Note: the PDK is modified. The flow below ran on IHP SG13G2 with a modified .lib file, in which the cells' delays, pin capacitances and power were randomly rescaled. The results are therefore not those of the original IHP SG13G2. The other PDK files (.lef, .gds, wire RC) are unchanged.

### config.mk
export PLATFORM = ihp-sg13g2
export DESIGN_NAME = pipeline_hazard_ctrl
export DESIGN_NICKNAME = d
export VERILOG_FILES = /design/src/rtl/pipeline_hazard_ctrl.sv
export SDC_FILE = /design/constraint.sdc
export NUM_CORES = 1
export LEC_CHECK = 0
export BUFFER_PORTS_ARGS = -buffer_cell sg13g2_buf_4
export CORE_MARGIN = 18
export CORE_UTILIZATION = 53
export DETAILED_ROUTE_END_ITERATION = 12
export LIB_FILES = /design/modified/sg13g2_stdcell_typ_1p20V_25C.lib
export PLACE_DENSITY = 0.8
export REMOVE_ABC_BUFFERS = 1
export SETUP_SLACK_MARGIN = 0.05
export SYNTH_ARGS = -nofsm -noshare
export SYNTH_HDL_FRONTEND = slang
export SYNTH_SLANG_ARGS = --single-unit
### constraint.sdc
create_clock -name clk_i -period 1.9 [get_ports clk_i]
set_input_delay 0.19 -clock clk_i [delete_from_list [all_inputs] [get_ports clk_i]]
set_output_delay 0.19 -clock clk_i [all_outputs]
set_load 0.02 [all_outputs]
### src/rtl/pipeline_hazard_ctrl.sv
// Stall/flush controller for a five-stage pipeline. A private two-entry shadow scoreboard
// tracks the destinations in EXE and MEM, so no taps into downstream stage registers are needed.
module pipeline_hazard_ctrl #(
  parameter bit          FORWARD  = 1'b0,
  parameter int unsigned MEM_WAIT = 0
) (
  input  logic        clk_i,
  input  logic        rst_ni,
  input  logic        id_valid_i,
  input  logic [3:0]  id_src1_i,
  input  logic [3:0]  id_src2_i,
  input  logic        id_src1_used_i,
  input  logic        id_src2_used_i,
  input  logic        id_wb_en_i,
  input  logic [3:0]  id_dest_i,
  input  logic        id_mem_read_i,
  input  logic        id_mem_write_i,
  input  logic        exe_branch_taken_i,
  output logic        freeze_o,
  output logic        flush_o,
  output logic        bubble_o,
  output logic        stall_all_o,
  output logic [15:0] stall_cnt_o
);

  typedef struct packed {
    logic       valid;
    logic       wb_en;
    logic [3:0] dest;
    logic       mem_rd;
    logic       mem_acc;
  } sb_entry_t;

  localparam logic [3:0] WaitLoad = 4'(MEM_WAIT);

  sb_entry_t   exe_q, exe_d, mem_q, mem_d;
  logic [3:0]  wcnt_q, wcnt_d;
  logic [15:0] stall_cnt_q, stall_cnt_d;
  logic        exe_wr, mem_wr;
  logic        src1_hit, src2_hit;
  logic        hazard, stall_all, flush, bubble, freeze;

  // With forwarding only a load still in EXE cannot be bypassed in time.
  always_comb begin
    exe_wr   = exe_q.valid & exe_q.wb_en & (FORWARD ? exe_q.mem_rd : 1'b1);
    mem_wr   = mem_q.valid & mem_q.wb_en & ~FORWARD;
    src1_hit = id_src1_used_i & ((exe_wr & (id_src1_i == exe_q.dest)) |
                                 (mem_wr & (id_src1_i == mem_q.dest)));
    src2_hit = id_src2_used_i & ((exe_wr & (id_src2_i == exe_q.dest)) |
                                 (mem_wr & (id_src2_i == mem_q.dest)));
    hazard   = id_valid_i & (src1_hit | src2_hit);
  end

  always_comb begin
    stall_all   = (wcnt_q != 4'd0);
    flush       = exe_branch_taken_i & ~stall_all;
    bubble      = hazard & ~stall_all & ~flush;
    freeze      = stall_all | bubble;

    exe_d       = exe_q;
    mem_d       = mem_q;
    wcnt_d      = wcnt_q;
    stall_cnt_d = stall_cnt_q;

    if (freeze && (stall_cnt_q != 16'hFFFF)) begin
      stall_cnt_d = stall_cnt_q + 16'd1;
    end

    if (!stall_all) begin
      mem_d = exe_q;
      exe_d = '0;
      if (id_valid_i && !hazard && !flush) begin
        exe_d.valid   = 1'b1;
        exe_d.wb_en   = id_wb_en_i;
        exe_d.dest    = id_dest_i;
        exe_d.mem_rd  = id_mem_read_i;
        exe_d.mem_acc = id_mem_read_i | id_mem_write_i;
      end
      // A memory access moving into MEM holds the whole pipe for MEM_WAIT cycles.
      if (exe_q.valid && exe_q.mem_acc) begin
        wcnt_d = WaitLoad;
      end
    end else begin
      wcnt_d = wcnt_q - 4'd1;
    end
  end

  always_ff @(posedge clk_i or negedge rst_ni) begin
    if (!rst_ni) begin
      exe_q       <= '0;
      mem_q       <= '0;
      wcnt_q      <= 4'd0;
      stall_cnt_q <= 16'd0;
    end else begin
      exe_q       <= exe_d;
      mem_q       <= mem_d;
      wcnt_q      <= wcnt_d;
      stall_cnt_q <= stall_cnt_d;
    end
  end

  assign freeze_o    = freeze;
  assign flush_o     = flush;
  assign bubble_o    = bubble;
  assign stall_all_o = stall_all;
  assign stall_cnt_o = stall_cnt_q;

endmodule

### ihp-sg13g2_excerpts/config.mk
# From ihp-sg13g2/config.mk (excerpt)
# A value set with ?= is a default, which the design's own settings replace.
export DONT_USE_CELLS += \
sg13g2_lgcp_1 \
sg13g2_sighold \
sg13g2_slgcp_1 \
sg13g2_dfrbp_2
export IO_PLACER_V ?= Metal2
export IO_PLACER_H ?= Metal3
export MIN_ROUTING_LAYER    ?= Metal2
export MAX_ROUTING_LAYER    ?= Metal5
### ihp-sg13g2_excerpts/tech.lef
# From ihp-sg13g2/lef/sg13g2_tech.lef (excerpt)
LAYER Metal2
  TYPE ROUTING ;
  DIRECTION VERTICAL ;
  PITCH 0.48 ;
  WIDTH 0.20 ;
END Metal2
LAYER Metal3
  TYPE ROUTING ;
  DIRECTION HORIZONTAL ;
  PITCH 0.42 ;
  WIDTH 0.20 ;
END Metal3
LAYER Metal4
  TYPE ROUTING ;
  DIRECTION VERTICAL ;
  PITCH 0.48 ;
  WIDTH 0.20 ;
END Metal4
LAYER Metal5
  TYPE ROUTING ;
  DIRECTION HORIZONTAL ;
  PITCH 0.42 ;
  WIDTH 0.20 ;
END Metal5
# From ihp-sg13g2/lef/sg13g2_stdcell.lef (excerpt)
SITE CoreSite
  CLASS CORE ;
  SIZE 0.48 BY 3.78 ;
END CoreSite
### ihp-sg13g2_excerpts/setRC.tcl
# From ihp-sg13g2/setRC.tcl (excerpt)
# Resistance in kohm and capacitance in pF, per um of wire. Final timing uses extracted values instead.
set_layer_rc -layer Metal2 -resistance 2.53519E-03 -capacitance 1.69121E-04
set_layer_rc -layer Metal3 -resistance 1.54329E-03 -capacitance 1.82832E-04
set_layer_rc -layer Metal4 -resistance 6.31424E-04 -capacitance 1.66454E-04
set_layer_rc -layer Metal5 -resistance 6.84051E-04 -capacitance 8.57431E-05
set_wire_rc -signal -resistance 2.07259E-03 -capacitance 1.73072E-04
set_wire_rc -clock -resistance 2.48603E-03 -capacitance 1.44812E-04
### ihp-sg13g2_excerpts/modified/cells.lib
/* modified .lib: these are not the original PDK's values */
/* Excerpt of the modified library that the flow read. It holds, for a selection of cell families,
   the type with the most instances after synthesis (run 1). It also covers part of the worst setup
   path after layout (run 1). Some of that path's arcs have their delay table, with only the index
   points near the path's slews and loads. Where several tables fit an arc's edges, the slowest sets
   its delay; tables that set no delay on this path are left out. Further tables are examples, with
   their first few index points only. Everything else is left out. */
/* /design/modified/sg13g2_stdcell_typ_1p20V_25C.lib (modified) */
library (sg13g2_stdcell_typ_1p20V_25C) {
  delay_model : table_lookup;
  capacitive_load_unit (1,pf);
  leakage_power_unit : "1pW";
  time_unit : "1ns";
  voltage_unit : "1V";
  nom_voltage : 1.2;
  power_lut_template (POWER_7x7ds1) {
    variable_1 : input_transition_time;
    variable_2 : total_output_net_capacitance;
  }
  lu_table_template (TIMING_DELAY_7x7ds1) {
    variable_1 : input_net_transition;
    variable_2 : total_output_net_capacitance;
  }
  power_lut_template (passive_POWER_7x1ds1) {
    variable_1 : input_transition_time;
  }
  cell (sg13g2_a21o_1) {
    area : 12.7008;
    pin (X) {
      direction : "output";
      function : "((A1*A2)+B1)";
      timing () {
        related_pin : "A2";
        timing_sense : positive_unate;
        timing_type : combinational;
        when : "!B1";
        cell_fall (TIMING_DELAY_7x7ds1) {
          index_1 ("0.0186, 0.0966");
          index_2 ("0.001, 0.0234, 0.039");
          values ( \
            "0.083459, 0.136977, 0.167007", \
            "0.109397, 0.163462, 0.19344" \
          );
        }
      }
    }
    pin (A1) {
      direction : "input";
      capacitance : 0.0025817;
    }
    pin (A2) {
      direction : "input";
      capacitance : 0.00266697;
    }
    pin (B1) {
      direction : "input";
      capacitance : 0.00250005;
    }
  }
  cell (sg13g2_a22oi_1) {
    area : 10.8486;
    cell_leakage_power : 156.917;
    pin (Y) {
      direction : "output";
      function : "!((A1*A2)+(B1*B2))";
    }
    pin (A1) {
      direction : "input";
      capacitance : 0.00294843;
    }
    pin (A2) {
      direction : "input";
      capacitance : 0.00294091;
    }
    pin (B1) {
      direction : "input";
      capacitance : 0.00288598;
    }
    pin (B2) {
      direction : "input";
      capacitance : 0.00286462;
    }
  }
  cell (sg13g2_and2_1) {
    area : 9.072;
    pin (X) {
      direction : "output";
      function : "(A*B)";
      timing () {
        related_pin : "A";
        timing_sense : positive_unate;
        timing_type : combinational;
        cell_fall (TIMING_DELAY_7x7ds1) {
          index_1 ("0.0966, 0.174");
          index_2 ("0.001, 0.0234, 0.039");
          values ( \
            "0.122315, 0.200259, 0.247947", \
            "0.15076, 0.230883, 0.278853" \
          );
        }
      }
    }
    pin (A) {
      direction : "input";
      capacitance : 0.00302565;
    }
    pin (B) {
      direction : "input";
      capacitance : 0.00301798;
    }
  }
  cell (sg13g2_and4_1) {
    area : 14.5152;
    cell_leakage_power : 156.466;
    pin (X) {
      direction : "output";
      function : "(A*B*C*D)";
      timing () {
        related_pin : "D";
        timing_sense : positive_unate;
        timing_type : combinational;
        cell_rise (TIMING_DELAY_7x7ds1) {
          index_1 ("0.0186, 0.0966, 0.174");
          index_2 ("0.001, 0.0234");
          values ( \
            "0.18995, 0.30262", \
            "0.227962, 0.341153", \
            "0.25588, 0.370494" \
          );
        }
      }
    }
    pin (A) {
      direction : "input";
      capacitance : 0.00282003;
    }
    pin (B) {
      direction : "input";
      capacitance : 0.00296999;
    }
    pin (C) {
      direction : "input";
      capacitance : 0.00296452;
    }
    pin (D) {
      direction : "input";
      capacitance : 0.00297399;
    }
  }
  cell (sg13g2_buf_1) {
    area : 7.2576;
    cell_leakage_power : 71.7061;
    pin (X) {
      direction : "output";
      function : "A";
      timing () {
        related_pin : "A";
        timing_sense : positive_unate;
        timing_type : combinational;
        cell_rise (TIMING_DELAY_7x7ds1) {
          index_1 ("0.0966, 0.174, 0.3294");
          index_2 ("0.001, 0.0234");
          values ( \
            "0.0970799, 0.174597", \
            "0.121432, 0.199811", \
            "0.155502, 0.237164" \
          );
        }
      }
    }
    pin (A) {
      direction : "input";
      capacitance : 0.00248973;
    }
  }
  cell (sg13g2_dfrbpq_1) {
    area : 48.9888;
    cell_leakage_power : 627.935;
    pin (Q) {
      direction : "output";
      function : "IQ";
      timing () {
        related_pin : "CLK";
        timing_sense : non_unate;
        timing_type : rising_edge;
        cell_rise (TIMING_DELAY_7x7ds1) {
          index_1 ("0.0186, 0.0966");
          index_2 ("0.0234, 0.039");
          values ( \
            "0.296885, 0.354928", \
            "0.348001, 0.4062" \
          );
        }
      }
    }
    pin (CLK) {
      direction : "input";
      capacitance : 0.00254811;
      internal_power () {
        rise_power (passive_POWER_7x1ds1) {
          index_1 ("0.0186, 0.0966, 0.174");
          values ( \
            "0.00983165, 0.00948784, 0.00951134" \
          );
        }
      }
    }
    pin (D) {
      direction : "input";
      capacitance : 0.00130605;
    }
    pin (RESET_B) {
      direction : "input";
      capacitance : 0.00467973;
    }
    ff (IQ,IQN) {
      clear : "RESET_B'";
      clocked_on : "CLK";
      next_state : "D";
    }
  }
  cell (sg13g2_inv_1) {
    area : 5.4432;
    cell_leakage_power : 40.9521;
    pin (Y) {
      direction : "output";
      function : "!(A)";
      timing () {
        related_pin : "A";
        timing_sense : negative_unate;
        timing_type : combinational;
        cell_rise (TIMING_DELAY_7x7ds1) {
          index_1 ("0.0186, 0.0966, 0.174");
          index_2 ("0.001, 0.0234");
          values ( \
            "0.0310527, 0.128194", \
            "0.0601484, 0.192342", \
            "0.0746835, 0.243155" \
          );
        }
      }
    }
    pin (A) {
      direction : "input";
      capacitance : 0.00286745;
    }
  }
  cell (sg13g2_mux2_1) {
    area : 18.144;
    cell_leakage_power : 293.143;
    pin (X) {
      direction : "output";
      function : "(!S*A0)+(S*A1)";
      timing () {
        related_pin : "A0";
        timing_sense : positive_unate;
        timing_type : combinational;
        cell_rise (TIMING_DELAY_7x7ds1) {
          index_1 ("0.0186, 0.0966, 0.174");
          index_2 ("0.001, 0.0234, 0.039");
          values ( \
            "0.0886492, 0.167891, 0.2177", \
            "0.128499, 0.208114, 0.258031", \
            "0.155616, 0.236233, 0.286311" \
          );
        }
      }
      internal_power () {
        related_pin : "S";
        rise_power (POWER_7x7ds1) {
          index_1 ("0.0186, 0.0966, 0.174");
          index_2 ("0.001, 0.0234");
          values ( \
            "0.0102568, 0.0106868", \
            "0.0101535, 0.0105618", \
            "0.0101183, 0.0104465" \
          );
        }
      }
    }
    pin (A0) {
      direction : "input";
      capacitance : 0.0025303;
    }
    pin (A1) {
      direction : "input";
      capacitance : 0.002625;
    }
    pin (S) {
      direction : "input";
      capacitance : 0.00459578;
    }
  }
  cell (sg13g2_nand2_1) {
    area : 7.2576;
    cell_leakage_power : 94.2449;
    pin (Y) {
      direction : "output";
      function : "!(A*B)";
    }
    pin (A) {
      direction : "input";
      capacitance : 0.00305909;
    }
    pin (B) {
      direction : "input";
      capacitance : 0.00315681;
    }
  }
  cell (sg13g2_nand4_1) {
    area : 10.8864;
    pin (Y) {
      direction : "output";
      function : "!(A*B*C*D)";
      timing () {
        related_pin : "D";
        timing_sense : negative_unate;
        timing_type : combinational;
        cell_fall (TIMING_DELAY_7x7ds1) {
          index_1 ("0.0186, 0.0966");
          index_2 ("0.001, 0.0234");
          values ( \
            "0.0771494, 0.242628", \
            "0.101178, 0.269686" \
          );
        }
      }
    }
    pin (A) {
      direction : "input";
      capacitance : 0.00304329;
    }
    pin (B) {
      direction : "input";
      capacitance : 0.00319096;
    }
    pin (C) {
      direction : "input";
      capacitance : 0.00321081;
    }
    pin (D) {
      direction : "input";
      capacitance : 0.0031793;
    }
  }
  cell (sg13g2_nor2_1) {
    area : 7.2576;
    cell_leakage_power : 67.168;
    pin (Y) {
      direction : "output";
      function : "!(A+B)";
      timing () {
        related_pin : "A";
        timing_sense : negative_unate;
        timing_type : combinational;
        cell_rise (TIMING_DELAY_7x7ds1) {
          index_1 ("0.0186, 0.0966");
          index_2 ("0.001, 0.0234");
          values ( \
            "0.0515959, 0.212688", \
            "0.080701, 0.250969" \
          );
        }
      }
    }
    pin (A) {
      direction : "input";
      capacitance : 0.00370963;
    }
    pin (B) {
      direction : "input";
      capacitance : 0.00356125;
    }
  }
  cell (sg13g2_xnor2_1) {
    area : 14.5152;
    pin (Y) {
      direction : "output";
      function : "!(A^B)";
      timing () {
        related_pin : "B";
        timing_sense : positive_unate;
        timing_type : combinational;
        when : "A";
        cell_rise (TIMING_DELAY_7x7ds1) {
          index_1 ("0.0966, 0.174");
          index_2 ("0.001, 0.0234, 0.039");
          values ( \
            "0.102338, 0.172035, 0.216105", \
            "0.124113, 0.194722, 0.239003" \
          );
        }
      }
    }
    pin (A) {
      direction : "input";
      capacitance : 0.00680237;
    }
    pin (B) {
      direction : "input";
      capacitance : 0.00615686;
    }
  }
  cell (sg13g2_xor2_1) {
    area : 14.5152;
    cell_leakage_power : 184.817;
    pin (X) {
      direction : "output";
      function : "(A^B)";
      internal_power () {
        related_pin : "B";
        rise_power (POWER_7x7ds1) {
          index_1 ("0.0186, 0.0966, 0.174");
          index_2 ("0.001, 0.0234, 0.039");
          values ( \
            "0.00942537, 0.00887, 0.00858288", \
            "0.00850104, 0.0084274, 0.00824189", \
            "0.00829459, 0.00832268, 0.00818653" \
          );
        }
      }
    }
    pin (A) {
      direction : "input";
      capacitance : 0.00695178;
    }
    pin (B) {
      direction : "input";
      capacitance : 0.00621409;
    }
  }
}
(results with the modified .lib)
## After elaboration in Yosys (flattened, before gate mapping)

Index checks and enable logic that the tools add are counted.

| word-level totals | value |
|---|---|
| register bits after elaboration | 33 |

| cells by class | value |
|---|---|
| add/sub/neg operators | 2 |
| equality and inequality tests | 5 |
| mux-type cells | 3 |
| bitwise operators | 19 |
| reduce and logical (&&, ||, !) cells | 8 |

Operators with widths:

| kind | number |
|---|---|
| 16-bit by 1-bit adder with 16-bit output, second input constant | 1 |
| 4-bit equality test | 4 |
| 16-bit != test, second input constant | 1 |
| 1-bit AND | 12 |
| 4-bit two-way mux | 2 |
| 8-bit two-way mux | 1 |
| 1-bit bitwise OR | 5 |
| 1-bit logical AND | 4 |
| 4-bit nonzero test | 1 |
| 4-bit by 1-bit subtractor with 4-bit output, second input constant | 1 |
| 1-bit logical NOT | 2 |
| 1-bit NOT | 2 |
| 2-bit nonzero test | 1 |

## Longest topological paths before layout

Gate-level depths: netlist (run 1).

| depth | value |
|---|---|
| word-level depth | 10 |
| depth in mapped cells | 8 |
| gate-level depth less buffers | 7 |

## Worst setup path after synthesis (run 1)

Ideal clock, no wire load.

| timing | value |
|---|---|
| kind | register to register |
| from | register stall_cnt_q[7] (netlist: stall_cnt_o[7]) |
| to | register stall_cnt_q[7] (netlist: stall_cnt_o[7]) |
| setup time | 0.173 ns |
| arrival time | 1.498 ns |
| slack | 0.229 ns |
| cell stages (with the launch flop) | 9 |
| buffers on the path | 1 |
| clock period less this slack | 1.671 ns |
| path through | dfrbpq_1 > and2_2 > and3_2 > nand4_1 > nor3_2 > a22oi_1 > buf_4 > and2_1 > xor2_1 |

| on the way | value |
|---|---|
| longest elaborated chain between the ends | 2 |
| elaborated cells on any way between the ends | 3 |
| classes of those cells | add/sub: 1; eq/ne: 1; reduce/logical: 1 |

Ends and longest elaborated chain:

| element | RTL line | text |
|---|---|---|
| start: declaration | 38 | `logic [15:0] stall_cnt_q, stall_cnt_d;` |
| start signal: assignment | 98 | `stall_cnt_q <= stall_cnt_d;` |
| branches (longest 2 deep; another with 16-bit by 1-bit adder with 16-bit output) | - |  |

Several ways; the timed one is not identified.
A chain may end at the register's enable or synchronous reset.

## Final worst setup path (run 1)

| timing | value |
|---|---|
| from | register exe_q[2] in the netlist's numbering |
| to | register stall_cnt_q[2] (netlist: stall_cnt_o[2]) |

| on the way | value |
|---|---|
| longest elaborated chain between the ends | 10 |
| elaborated cells on any way between the ends | 14 |
| classes of those cells | eq/ne: 2; bitwise: 11; reduce/logical: 1 |

Ends and longest elaborated chain:

| element | RTL line | text |
|---|---|---|
| start: declaration | 36 | `sb_entry_t exe_q, exe_d, mem_q, mem_d;` |
| start signal: assignment | 90 | `exe_q <= '0;` |
| start signal: assignment | 95 | `exe_q <= exe_d;` |
| 4-bit equality test (on tied branches) | 47, 49 |  |
| 1-bit AND (on tied branches) | 47, 49 |  |
| 1-bit bitwise OR (on tied branches) | 47, 49 |  |
| 1-bit AND (on tied branches) | 47, 49 |  |
| 1-bit bitwise OR * | 51 | `hazard = id_valid_i & (src1_hit \| src2_hit);` |
| 1-bit AND * | 51 |  |
| 1-bit AND * (2 in series) | 57 | `bubble = hazard & ~stall_all & ~flush;` |
| 1-bit bitwise OR * | 58 | `freeze = stall_all \| bubble;` |
| 1-bit logical AND * | 65 | `if (freeze && (stall_cnt_q != 16'hFFFF)) begin` |

Every way passes the cells marked *; elsewhere a longest branch is shown, timed or not.

## Cells and area after synthesis (run 1), for the excerpt's cell types

Cells by type:

| cell | number | area of all instances (sq um) |
|---|---|---|
| dfrbpq_1 | 32 | 1567.6 |
| xor2_1 | 17 | 246.8 |
| xnor2_1 | 10 | 145.2 |
| mux2_1 | 9 | 163.3 |
| a22oi_1 | 8 | 86.8 |
| nand2_1 | 8 | 58.1 |
| inv_1 | 8 | 43.5 |
| nor2_1 | 6 | 43.5 |
| and4_1 | 5 | 72.6 |
| nand4_1 | 4 | 43.5 |
| and2_1 | 4 | 36.3 |
| a21o_1 | 2 | 25.4 |
| buf_1 | 2 | 14.5 |
| types not in the excerpt (12) | 29 | 306.6 |
| total | 144 | 2853.7 |

## Slew, load and delay along the final worst setup path (run 1)

With extracted wires. A load is pins plus wire; the timer also models wire resistance, so a delay can differ from the table's value at that load.

| launch | value |
|---|---|
| kind | register to register |
| clock arrival at the launching flip-flop | 0.2533 ns |

Arcs:

| cell | arc | edges | input wire delay (ns) | input transition (ns) | output load (pF) | cell delay (ns) | arrival at the output (ns) |
|---|---|---|---|---|---|---|---|
| dfrbpq_1 | CLK -> Q | rise -> rise | 0.0000 | 0.0438 | 0.0274 | 0.3283 | 0.5816 |
| xnor2_1 | B -> Y | rise -> rise | 0.0003 | 0.1568 | 0.0056 | 0.1338 | 0.7156 |
| and4_1 | D -> X | rise -> rise | 0.0001 | 0.0970 | 0.0040 | 0.2434 | 0.9591 |
| a22oi_1 | A2 -> Y | rise -> fall | 0.0000 | 0.0594 | 0.0093 | 0.0835 | 1.0426 |
| a21o_1 | A2 -> X | fall -> fall | 0.0001 | 0.0752 | 0.0272 | 0.1634 | 1.2061 |
| a22oi_1 | A1 -> Y | fall -> rise | 0.0004 | 0.0799 | 0.0248 | 0.1824 | 1.3889 |
| buf_1 | A -> X | rise -> rise | 0.0003 | 0.1965 | 0.0099 | 0.1577 | 1.5469 |
| nand4_1 | D -> Y | rise -> fall | 0.0002 | 0.0626 | 0.0121 | 0.1732 | 1.7203 |
| and2_1 | A -> X | fall -> fall | 0.0000 | 0.1726 | 0.0024 | 0.1554 | 1.8757 |

| at the end point | value |
|---|---|
| arrival time | 1.8758 ns |
| data required time | 2.0001 ns |
| slack | 0.1244 ns |

(results with the modified .lib)
==> flow_summary_export.csv, run 1 <==
group,metric,value,unit
status,status,"complete, no violations",
global_route,grt-ovfl-total,0,
route,drt-wirelength-per-cell,26.5,um
cts,cts_root_buffer,"buf_4",
route,drt-total-wl,5.46,mm
power_and_ir_drop,p_leak,113,nW
sta,fin_crit,1.78,ns
critical_path,cp-start-kind,"flip-flop",
sta,drv_slew,0,
synth,synthFlopType,"dfrbpq_1",
critical_path,r2r-start,"exe_q[2]",
sta,drv_fanout,0,
worst_hold_path,worstHoldPathCells,3,
global_route,grt_pass1_wl,8.64,mm
cts,clk_latency,0.26,ns
finish,design_area,3650,um2
critical_path,worst_ep_required_time,2.00,ns
critical_path,critPathCaptureType,"flip-flop",
sta,tightest_slew,0.266,ns
finish,final_cells,206,
floorplan,initial_core_util,0.545,
finish,diodes,0,
route,vias_per_cell,5.98,
cts,cts.path.max_buffers,2,
sta,rsz0062_at_grt,"false",
floorplan,io_pins,41,
sta,hold_viol_final,0,
synth,postSynthCellCount,144,
placement,port_buffers,38,
power_and_ir_drop,power.density,330,nW/um2
route,drt_iter0_drc,46,
power_and_ir_drop,ir_drop,0.00346,V
floorplan,dieArea,12000,um2
critical_path,r2r_slack,0.12,ns
sta,maxSlewHeadroom,0.894,
synth,ys_ff_latch,32,
synth,yosysUniqueCellTypes,25,
critical_path,cpMostUsedCell,"a22oi_1",
worst_hold_path,hold_class,"in -> reg",
floorplan,n_tap_cell,0,
cts,path_clk_slew,0.04,ns
sta,skew,0.00814,ns
synth,synth_warnings,1,
placement,dp_cells,191,
critical_path,path_depth,8,
critical_path,cp_num_buf_inv,1,
synth,synthesis.area,2850,um2
critical_path,worst_path_largest_cell_delay,0.33,ns
sta,fin_hold_ws,0.140,ns
placement,placed_cell_area,3460,um2
floorplan,core_area,5240,um2
critical_path,path_delay_family,"simple AND/OR/NAND/NOR gates",
cts,htreeDepth,3,
floorplan,dieWidth,109,um
cts,cts.sinks,32,
global_route,grt_max_degree,9,
critical_path,cp-startpoint,"exe_q[2]",
critical_path,critPathMaxFanout,6,
sta,max_freq,563,MHz
critical_path,critical_path_arrival,1.88,ns
route,first_pass_iters,4,
floorplan,rows,19,
route,drcViolationCount,0,
finish,syn_to_final_growth,27.9,%
synth,synth_top_area_cell,"dfrbpq_1",
synth,yosysSeqAreaShare,0.549,
finish,fin_nets,229,
critical_path,cp_slowest_cell,"dfrbpq_1",
cts,cts_inserted_buffers,9,
cts,tritoncts,"built",
placement,dpl.hpwl,4.20,mm
synth,avgSynthCellArea,19.8,um2
critical_path,crit_path_end,"stall_cnt_o[2]",
finish,fin_util,0.697,
critical_path,crit_type,"reg -> reg",
global_route,grt_antenna_before_repair,0,
finish,drive_gt1_frac,0.267,
finish,fillCellCount,243,
critical_path,worst_r2r_endpoint,"stall_cnt_o[2]",
synth,synth_top_area_frac,0.549,
placement,place.gp.congestion,0.517,
route,vias,1231,
power_and_ir_drop,power,1.21,mW
sta,setup_viol,0,
flow_run,cap_violations,0,
sta,period_share,0.935,
global_route,grt_pass1_vias,1334,
synth,synth_area_leaders,"dfrbpq_1, xor2_1, mux2_1",
floorplan,dieHeight,109,um
route,final_antenna_net_count,0,
critical_path,r2r_cells,8,
global_route,grt_use_total,0.0665,
critical_path,crit_chain,"xnor2_1 > and4_1 > a22oi_1 > a21o_1 > a22oi_1 > buf_1 > nand4_1 > and2_1",
[cell usage in the layout (no fill, tap or decap), drive strengths merged]
cell type  count
a21o           2
a21oi          3
a221oi         1
a22oi          8
and2           5
and3           4
and4           5
buf           65
dfrbpq        32
inv            8
mux2           9
nand2          8
nand2b         2
nand3          5
nand4          4
nor2           7
nor2b          4
nor3           7
xnor2         10
xor2          17
[cells in the mapped netlist (all sizes together), types with 3 or more instances]
cell    number
nor2         7
inv          8
a21oi        3
nand2        8
and4         5
mux2         9
a22oi        8
nand4        4
nor2b        4
and2         5
xor2        17
buf          3
and3         4
dfrbpq      32
nand3        5
nor3         7
xnor2       10
[worst reg2reg max path: cells and delay by family, from the launching register on]
kind / cells / stage delay, ns
flops: 1 / 0.33
simple gates: 3 / 0.57
xor+xnor: 1 / 0.13
compound gates: 3 / 0.42
buf+inv: 1 / 0.16
[metrics by stage]
| stage | worst slack (ns) | setup TNS [ns] |
|---|---|---|
| finish | 0.124 | 0 |
| global route | 0.0646 | 0 |
| CTS | 0.0755 | 0 |
| detailed placement | 0.143 | 0 |
| global placement | 0.193 | 0 |
| floorplan | -0.132 | -0.868 |
[final cells by class]
class | instances | area [um2] | share of cell area
clock buffer | 9 | 131 | 0.0358
inverter | 8 | 43.5 | 0.0119
sequential | 32 | 1570 | 0.429
timing repair buffer | 56 | 684 | 0.187
multi-input combinational | 101 | 1220 | 0.335
[sequential cells by signal, summed over array words and instances, names as in the netlist]
signal / count
exe_q: 6
mem_q: 6
stall_cnt_o: 16
wcnt_q: 4
[routing by layer]
metal | up-vias | wire [um] | global-route usage
Metal5 | - | 0 | 0
Metal4 | 0 | 50 | 0
Metal3 | 12 | 2340 | 0.101
Metal2 | 566 | 3070 | 0.175
Metal1 | 653 | - | -
[where the power goes]
| part | switching (mW) | internal, mW |
|---|---|---|
| logic | 0.0305 | 0.0416 |
| clock network | 0.149 | 0.157 |
| registers | 0.0114 | 0.817 |
| total | 0.191 | 1.02 |
[cells by family after synthesis]
family,after synthesis,share of synthesized area
compound gates,14,0.0539
mux,9,0.0572
flops,32,0.549
simple gates,51,0.177
xor+xnor,27,0.137
buf+inv,11,0.0254
[worst min path at each step]
stage	startpoint	endpoint	slack, ns
final	id_dest_i[2]	exe_q[4]	0.14
after global routing	id_dest_i[3]	exe_q[5]	0.15
after CTS	id_dest_i[2]	exe_q[4]	0.13
after detailed placement	stall_cnt_o[8]	stall_cnt_o[8]	0.38
after global placement	stall_cnt_o[8]	stall_cnt_o[8]	0.37
after floorplan	rst_ni	exe_q[2]	0.32
[what timing repair did]
item | 4_1_cts | 5_1_grt
pin swaps | 0 | 1
endpoints found under the setup margin | 1 | 5
cloned | 0 | 0
setup buffers | 0 | 6
resized for setup | 2 | 1
hold buffers | 0 | 0
Note: power is estimated with default switching activity, not from simulation.
==> run 2, diff against run 1 <==
Settings changed: CORE_MARGIN 18 to 20.
(results with the modified .lib)
==> run 2 against run 1 <==
  * Die area rose by 7.4%
  * Flip-flop and latch count did not move
  * Cell count fell by 1.5%
  * Final area fell by 0.35%
  * Setup slack improved by 0.053 ns
  * Sequential power barely moved
  * Worst hold slack got worse by 0.0066 ns
  * Combinational power fell by 2%
  * Global-route usage fell by 0.67 points
  * Highest routed layer unchanged
==> flow_summary_export.csv, run 2 (synthesis results as in run 1) <==
group,metric,value,unit
cts,cts.path.max_buffers,2,
critical_path,critPathMaxFanout,7,
cts,cts.sinks,32,
critical_path,worst_path_largest_cell_delay,0.29,ns
cts,path_clk_slew,0.04,ns
route,drt-wirelength-per-cell,25.5,um
finish,design_area,3640,um2
sta,rsz0062_at_grt,"true",
sta,drv_slew,0,
floorplan,dieWidth,113,um
placement,dpl.hpwl,4.07,mm
route,drt_iter0_drc,66,
sta,fin_crit,1.72,ns
power_and_ir_drop,p_leak,98.8,nW
floorplan,initial_core_util,0.575,
critical_path,critical_path_arrival,1.53,ns
critical_path,critPathCaptureType,"output pin",
placement,dp_cells,188,
critical_path,crit_type,"reg -> out",
global_route,grt_max_degree,9,
finish,drive_gt1_frac,0.281,
sta,hold_viol_final,0,
floorplan,n_tap_cell,0,
placement,placed_cell_area,3440,um2
floorplan,core_area,4960,um2
critical_path,cpMostUsedCell,"buf_4",
status,status,"complete, no violations",
power_and_ir_drop,power.density,329,nW/um2
critical_path,crit_chain,"nor3_2 > nor2b_2 > buf_4 > buf_1 > and2_1 > buf_4",
sta,period_share,0.906,
placement,dp_slack,0.175,ns
route,first_pass_iters,5,
finish,final_cell_mix,"buf_4, dfrbpq_1, xor2_1, buf_1, xnor2_1",
route,final_antenna_net_count,0,
sta,max_freq,581,MHz
global_route,grt_pass1_wl,8.12,mm
cts,tritoncts,"built",
critical_path,cp_num_buf_inv,3,
finish,final_cells,203,
floorplan,rows,18,
placement,port_buffers,38,
sta,maxSlewHeadroom,0.895,
finish,layout_commonest_cell,"buf_4",
cts,clk_latency,0.27,ns
critical_path,cp-start-kind,"flip-flop",
finish,fin_nets,226,
route,drt-total-wl,5.17,mm
critical_path,worst_ep_required_time,1.71,ns
global_route,grt-ovfl-total,0,
cts,cts_inserted_buffers,9,
finish,diodes,0,
route,drcViolationCount,0,
floorplan,io_pins,41,
finish,largest_reg_flops,16,
global_route,grt_pass1_vias,1305,
finish,syn_to_final_growth,27.5,%
route,vias_per_cell,5.98,
sta,skew,0.00426,ns
floorplan,dieHeight,113,um
sta,drv_fanout,0,
flow_run,cap_violations,0,
worst_hold_path,hold_class,"in -> reg",
critical_path,cp_slowest_cell,"dfrbpq_1",
cts,cts_root_buffer,"buf_4",
sta,final.setup.worst_slack,0.178,ns
sta,fin_hold_ws,0.133,ns
sta,setup_viol,0,
global_route,grt_antenna_before_repair,0,
critical_path,path_delay_family,"simple AND/OR/NAND/NOR gates",
route,vias,1213,
power_and_ir_drop,ir_drop,0.00264,V
cts,htreeDepth,3,
global_route,grt_use_total,0.0598,
floorplan,dieArea,12900,um2
sta,tightest_slew,0.263,ns
placement,place.gp.congestion,0.514,
run 2: cell types whose count changed in the layout (fill, tap and decap cells not counted):
cell / before / now
buf_4: 47 / 48
dfrbpq_2: 0 / 1
dfrbpq_1: 32 / 31
buf_1: 17 / 13
run 2: tightest hold or removal path, delay by kind of cell:
kind	cells	cell delay [ns]
AOI/OAI and AO/OA	1	0.05
buffers and inverters	2	0.11
run 2: path summary, 6_finish.rpt:
path	start	end	slack (ns)	cells after the start
min in group asynchronous	rst_ni	stall_cnt_o[5]	0.19	1
min reg2reg	stall_cnt_o[5]	stall_cnt_o[5]	0.39	1
min	id_dest_i[0]	exe_q[2]	0.13	3
max	wcnt_q[1]	flush_o	0.18	6
max in group asynchronous	rst_ni	wcnt_q[2]	1.19	3
max reg2reg	exe_q[2]	stall_cnt_o[10]	0.19	8
run 2: where the power goes:
group | switching [mW] | internal (mW) | total [mW]
Combinational | 0.0296 | 0.0413 | 0.0709
Sequential | 0.0109 | 0.817 | 0.828
Clock | 0.143 | 0.157 | 0.299
Total | 0.183 | 1.01 | 1.20
run 2: area by class of cell:
cell class / instances / area [um2]
Multi-Input combinational cell: 101 / 1220
Timing Repair Buffer: 53 / 670
Fill cell: 223 / 1330
Sequential cell: 32 / 1570
Inverter: 8 / 43.5
Clock buffer: 9 / 131
run 2: what timing repair did:
action / CTS / global route
endpoints found under the setup margin: 2 / 9
resized for setup: 2 / 4
pin swaps: 0 / 2
hold buffers: 0 / 0
setup buffers: 0 / 6
gates cloned: 0 / 0
run 2: per-stage QoR:
step,util,power [mW],TNS [ns]
after floorplan,-,0.865,-0.868
after global placement,0.693,0.906,0
after detailed placement,0.693,0.909,0
after CTS,0.721,1.21,0
after global routing,0.733,1.23,0
final,0.733,1.20,0
run 2: per-layer routing:
metal / up-vias / wire, um / track usage
Metal5: - / 0 / 0
Metal4: 0 / 54 / 0
Metal3: 16 / 2140 / 0.0836
Metal2: 552 / 2980 / 0.166
Metal1: 645 / - / -
==> run 3, diff against run 2 <==
Settings changed: BUFFER_PORTS_ARGS -buffer_cell sg13g2_buf_4 to -buffer_cell sg13g2_buf_1, CORE_UTILIZATION 53 to 48, PLACE_DENSITY 0.8 to 0.77, TNS_END_PERCENT set to 1.
Clock period 1.9 ns to 1.56 ns, I/O delays scaled along.
(results with the modified .lib)
==> run 3 against run 2 <==
  * The flow now finishes with violations (negative setup slack)
  * Wire length is 3.0% higher
  * Critical path depth up 3
  * Final area is 1.6% lower
  * Setup slack lost 0.21 ns
  * Die area rose by 6.7%
  * Worst hold slack worse by 0.049 ns
  * Combinational power is 17% higher
  * Sequential power increased by 22%
  * Utilization fell by 8.4 points
  * Sequential share of layout area rose by 1.0 points
  * Critical path type is now reg -> reg
  * Largest cell class unchanged
  * Highest routed layer is now Metal5
==> flow_summary_export.csv, run 3 (synthesis results as in run 1) <==
group,metric,value,unit
status,status,"finished with violations",
status,violations,"negative setup slack",
global_route,grt_use_total,0.0563,
route,drt-wirelength-per-cell,23.9,um
finish,fin_nets,246,
power_and_ir_drop,p_sw_frac,0.155,
worst_hold_path,hold_class,"in -> reg",
flow_run,cap_violations,0,
sta,rsz0062_at_grt,"true",
route,wl_metal2,3.07,mm
cts,path_clk_slew,0.04,ns
critical_path,crit_type,"reg -> reg",
global_route,grt-ovfl-total,0,
sta,skew,0.00241,ns
floorplan,initial_core_util,0.517,
finish,design_area,3580,um2
power_and_ir_drop,p_leak,129,nW
cts,cts_inserted_buffers,9,
sta,fin_tns_setup,-0.135,ns
critical_path,cp-start-kind,"flip-flop",
sta,maxSlewHeadroom,0.902,
finish,fin_util,0.649,
finish,syn_to_final_growth,25.4,%
power_and_ir_drop,p_switching,0.226,mW
floorplan,dieHeight,117,um
sta,tightest_slew,0.247,ns
route,drt-total-wl,5.33,mm
sta,max_freq,627,MHz
finish,final_cell_mix,"buf_1, dfrbpq_1, xor2_1, xnor2_1, buf_4",
power_and_ir_drop,combPwrFrac,0.057,
cts,ctsHoldBuffers,0,
cts,tritoncts,"built",
route,drt_iter0_drc,97,
critical_path,worst_path_largest_cell_delay,0.27,ns
critical_path,r2r_slack,-0.04,ns
placement,port_buffers,38,
critical_path,worst_ep_required_time,1.66,ns
floorplan,core_area,5520,um2
power_and_ir_drop,ir_drop,0.00432,V
finish,final_cells,223,
floorplan,dieWidth,117,um
floorplan,io_pins,41,
route,vias,1248,
placement,dp_cells,208,
finish,drive_gt1_frac,0.157,
cts,cts_root_buffer,"buf_4",
placement,placed_cell_area,3310,um2
critical_path,cp_slowest_cell,"dfrbpq_2",
critical_path,critPathMaxFanout,5,
floorplan,rows,19,
cts,htreeDepth,3,
global_route,grt_max_degree,9,
critical_path,critical_path_arrival,1.70,ns
critical_path,crit_chain,"buf_1 > xor2_1 > nor3_2 > a22oi_1 > a21o_1 > a22oi_1 > buf_8 > nand4_1 > xnor2_1",
route,vias_per_cell,5.60,
finish,diodes,0,
finish,largest_reg_flops,16,
sta,period_share,1.02,
placement,dp_slack,-0.114,ns
finish,fillCellCount,270,
finish,layout_commonest_cell,"buf_1",
floorplan,n_tap_cell,0,
sta,setup_viol,7,
route,final_antenna_net_count,0,
power_and_ir_drop,sequentialPowerShare,0.693,
placement,place.gp.congestion,0.522,
critical_path,critPathCaptureType,"flip-flop",
global_route,grt_pass1_vias,1319,
floorplan,dieArea,13700,um2
sta,final.setup.worst_slack,-0.0359,ns
sta,fin_crit,1.60,ns
cts,cts.path.max_buffers,2,
placement,dpl.hpwl,4.28,mm
power_and_ir_drop,power.density,406,nW/um2
global_route,grt_pass1_wl,8.37,mm
power_and_ir_drop,power.internal,1.23,mW
route,drcViolationCount,0,
route,route.metal4.wl,63,um
cts,cts.sinks,32,
sta,drv_slew,0,
route,first_pass_iters,4,
cts,clk_latency,0.27,ns
route,wl_metal3,2.18,mm
global_route,grt_antenna_before_repair,0,
power_and_ir_drop,pwr-share-clk,0.250,
sta,drv_fanout,0,
sta,hold_viol_final,0,
critical_path,cpMostUsedCell,"a22oi_1",
[run 3: cell count changes in the layout (fill, tap and decap cells not counted), sizes merged]
cell	previous run	this run
buf	62	82
[run 3: area by class of cell]
type	instances	area, um2	area share
timing repair buffer	73	577	0.161
sequential	32	1580	0.441
inverter	8	45.4	0.0127
multi-input combinational	101	1250	0.348
clock buffer	9	131	0.0365
[run 3: worst paths after layout]
kind                            startpoint  cells past startpoint               to
max                               mem_q[3]                      9   stall_cnt_o[3]
min                           id_dest_i[3]                      3         exe_q[5]
max reg2reg                       mem_q[3]                      9   stall_cnt_o[3]
min reg2reg                stall_cnt_o[15]                      1  stall_cnt_o[15]
max in group asynchronous           rst_ni                      3   stall_cnt_o[8]
min in group asynchronous           rst_ni                      1   stall_cnt_o[6]
[run 3: power by group through the flow]
stage                     Clock [mW]  Combinational, mW  Sequential, mW
after floorplan                    0             0.0350            1.02
after global placement             0             0.0738            1.02
after detailed placement           0             0.0781            1.02
after CTS                      0.371             0.0812            1.01
after global routing           0.400             0.0902            1.01
final                          0.364             0.0828            1.01
[run 3: critical path, delay by kind of cell (launching register included)]
family          cells  cell delay, ns
compound gates      3            0.36
simple gates        2            0.28
xor+xnor            2            0.27
flops               1            0.27
buf+inv             2            0.26
[run 3: routing by layer]
layer / global-route usage / share of wire
Metal2: 0.154 / 0.58
Metal3: 0.0807 / 0.41
Metal4: 0 / 0.012
Metal5: 0 / 0.00075
[run 3: through the flow]
| stage | power, mW | hold slack (ns) |
|---|---|---|
| global placement | 1.09 | 0.355 |
| floorplan | 1.05 | 0.285 |
| global route | 1.50 | 0.0893 |
| detailed placement | 1.09 | 0.363 |
| finish | 1.45 | 0.0838 |
| CTS | 1.46 | 0.0808 |
[run 3: what timing repair did]
item | in CTS | in global routing
endpoints found under the setup margin | 16 | 24
gates resized for setup | 14 | 8
gates cloned | 0 | 0
setup buffers | 5 | 1
pin swaps | 10 | 4
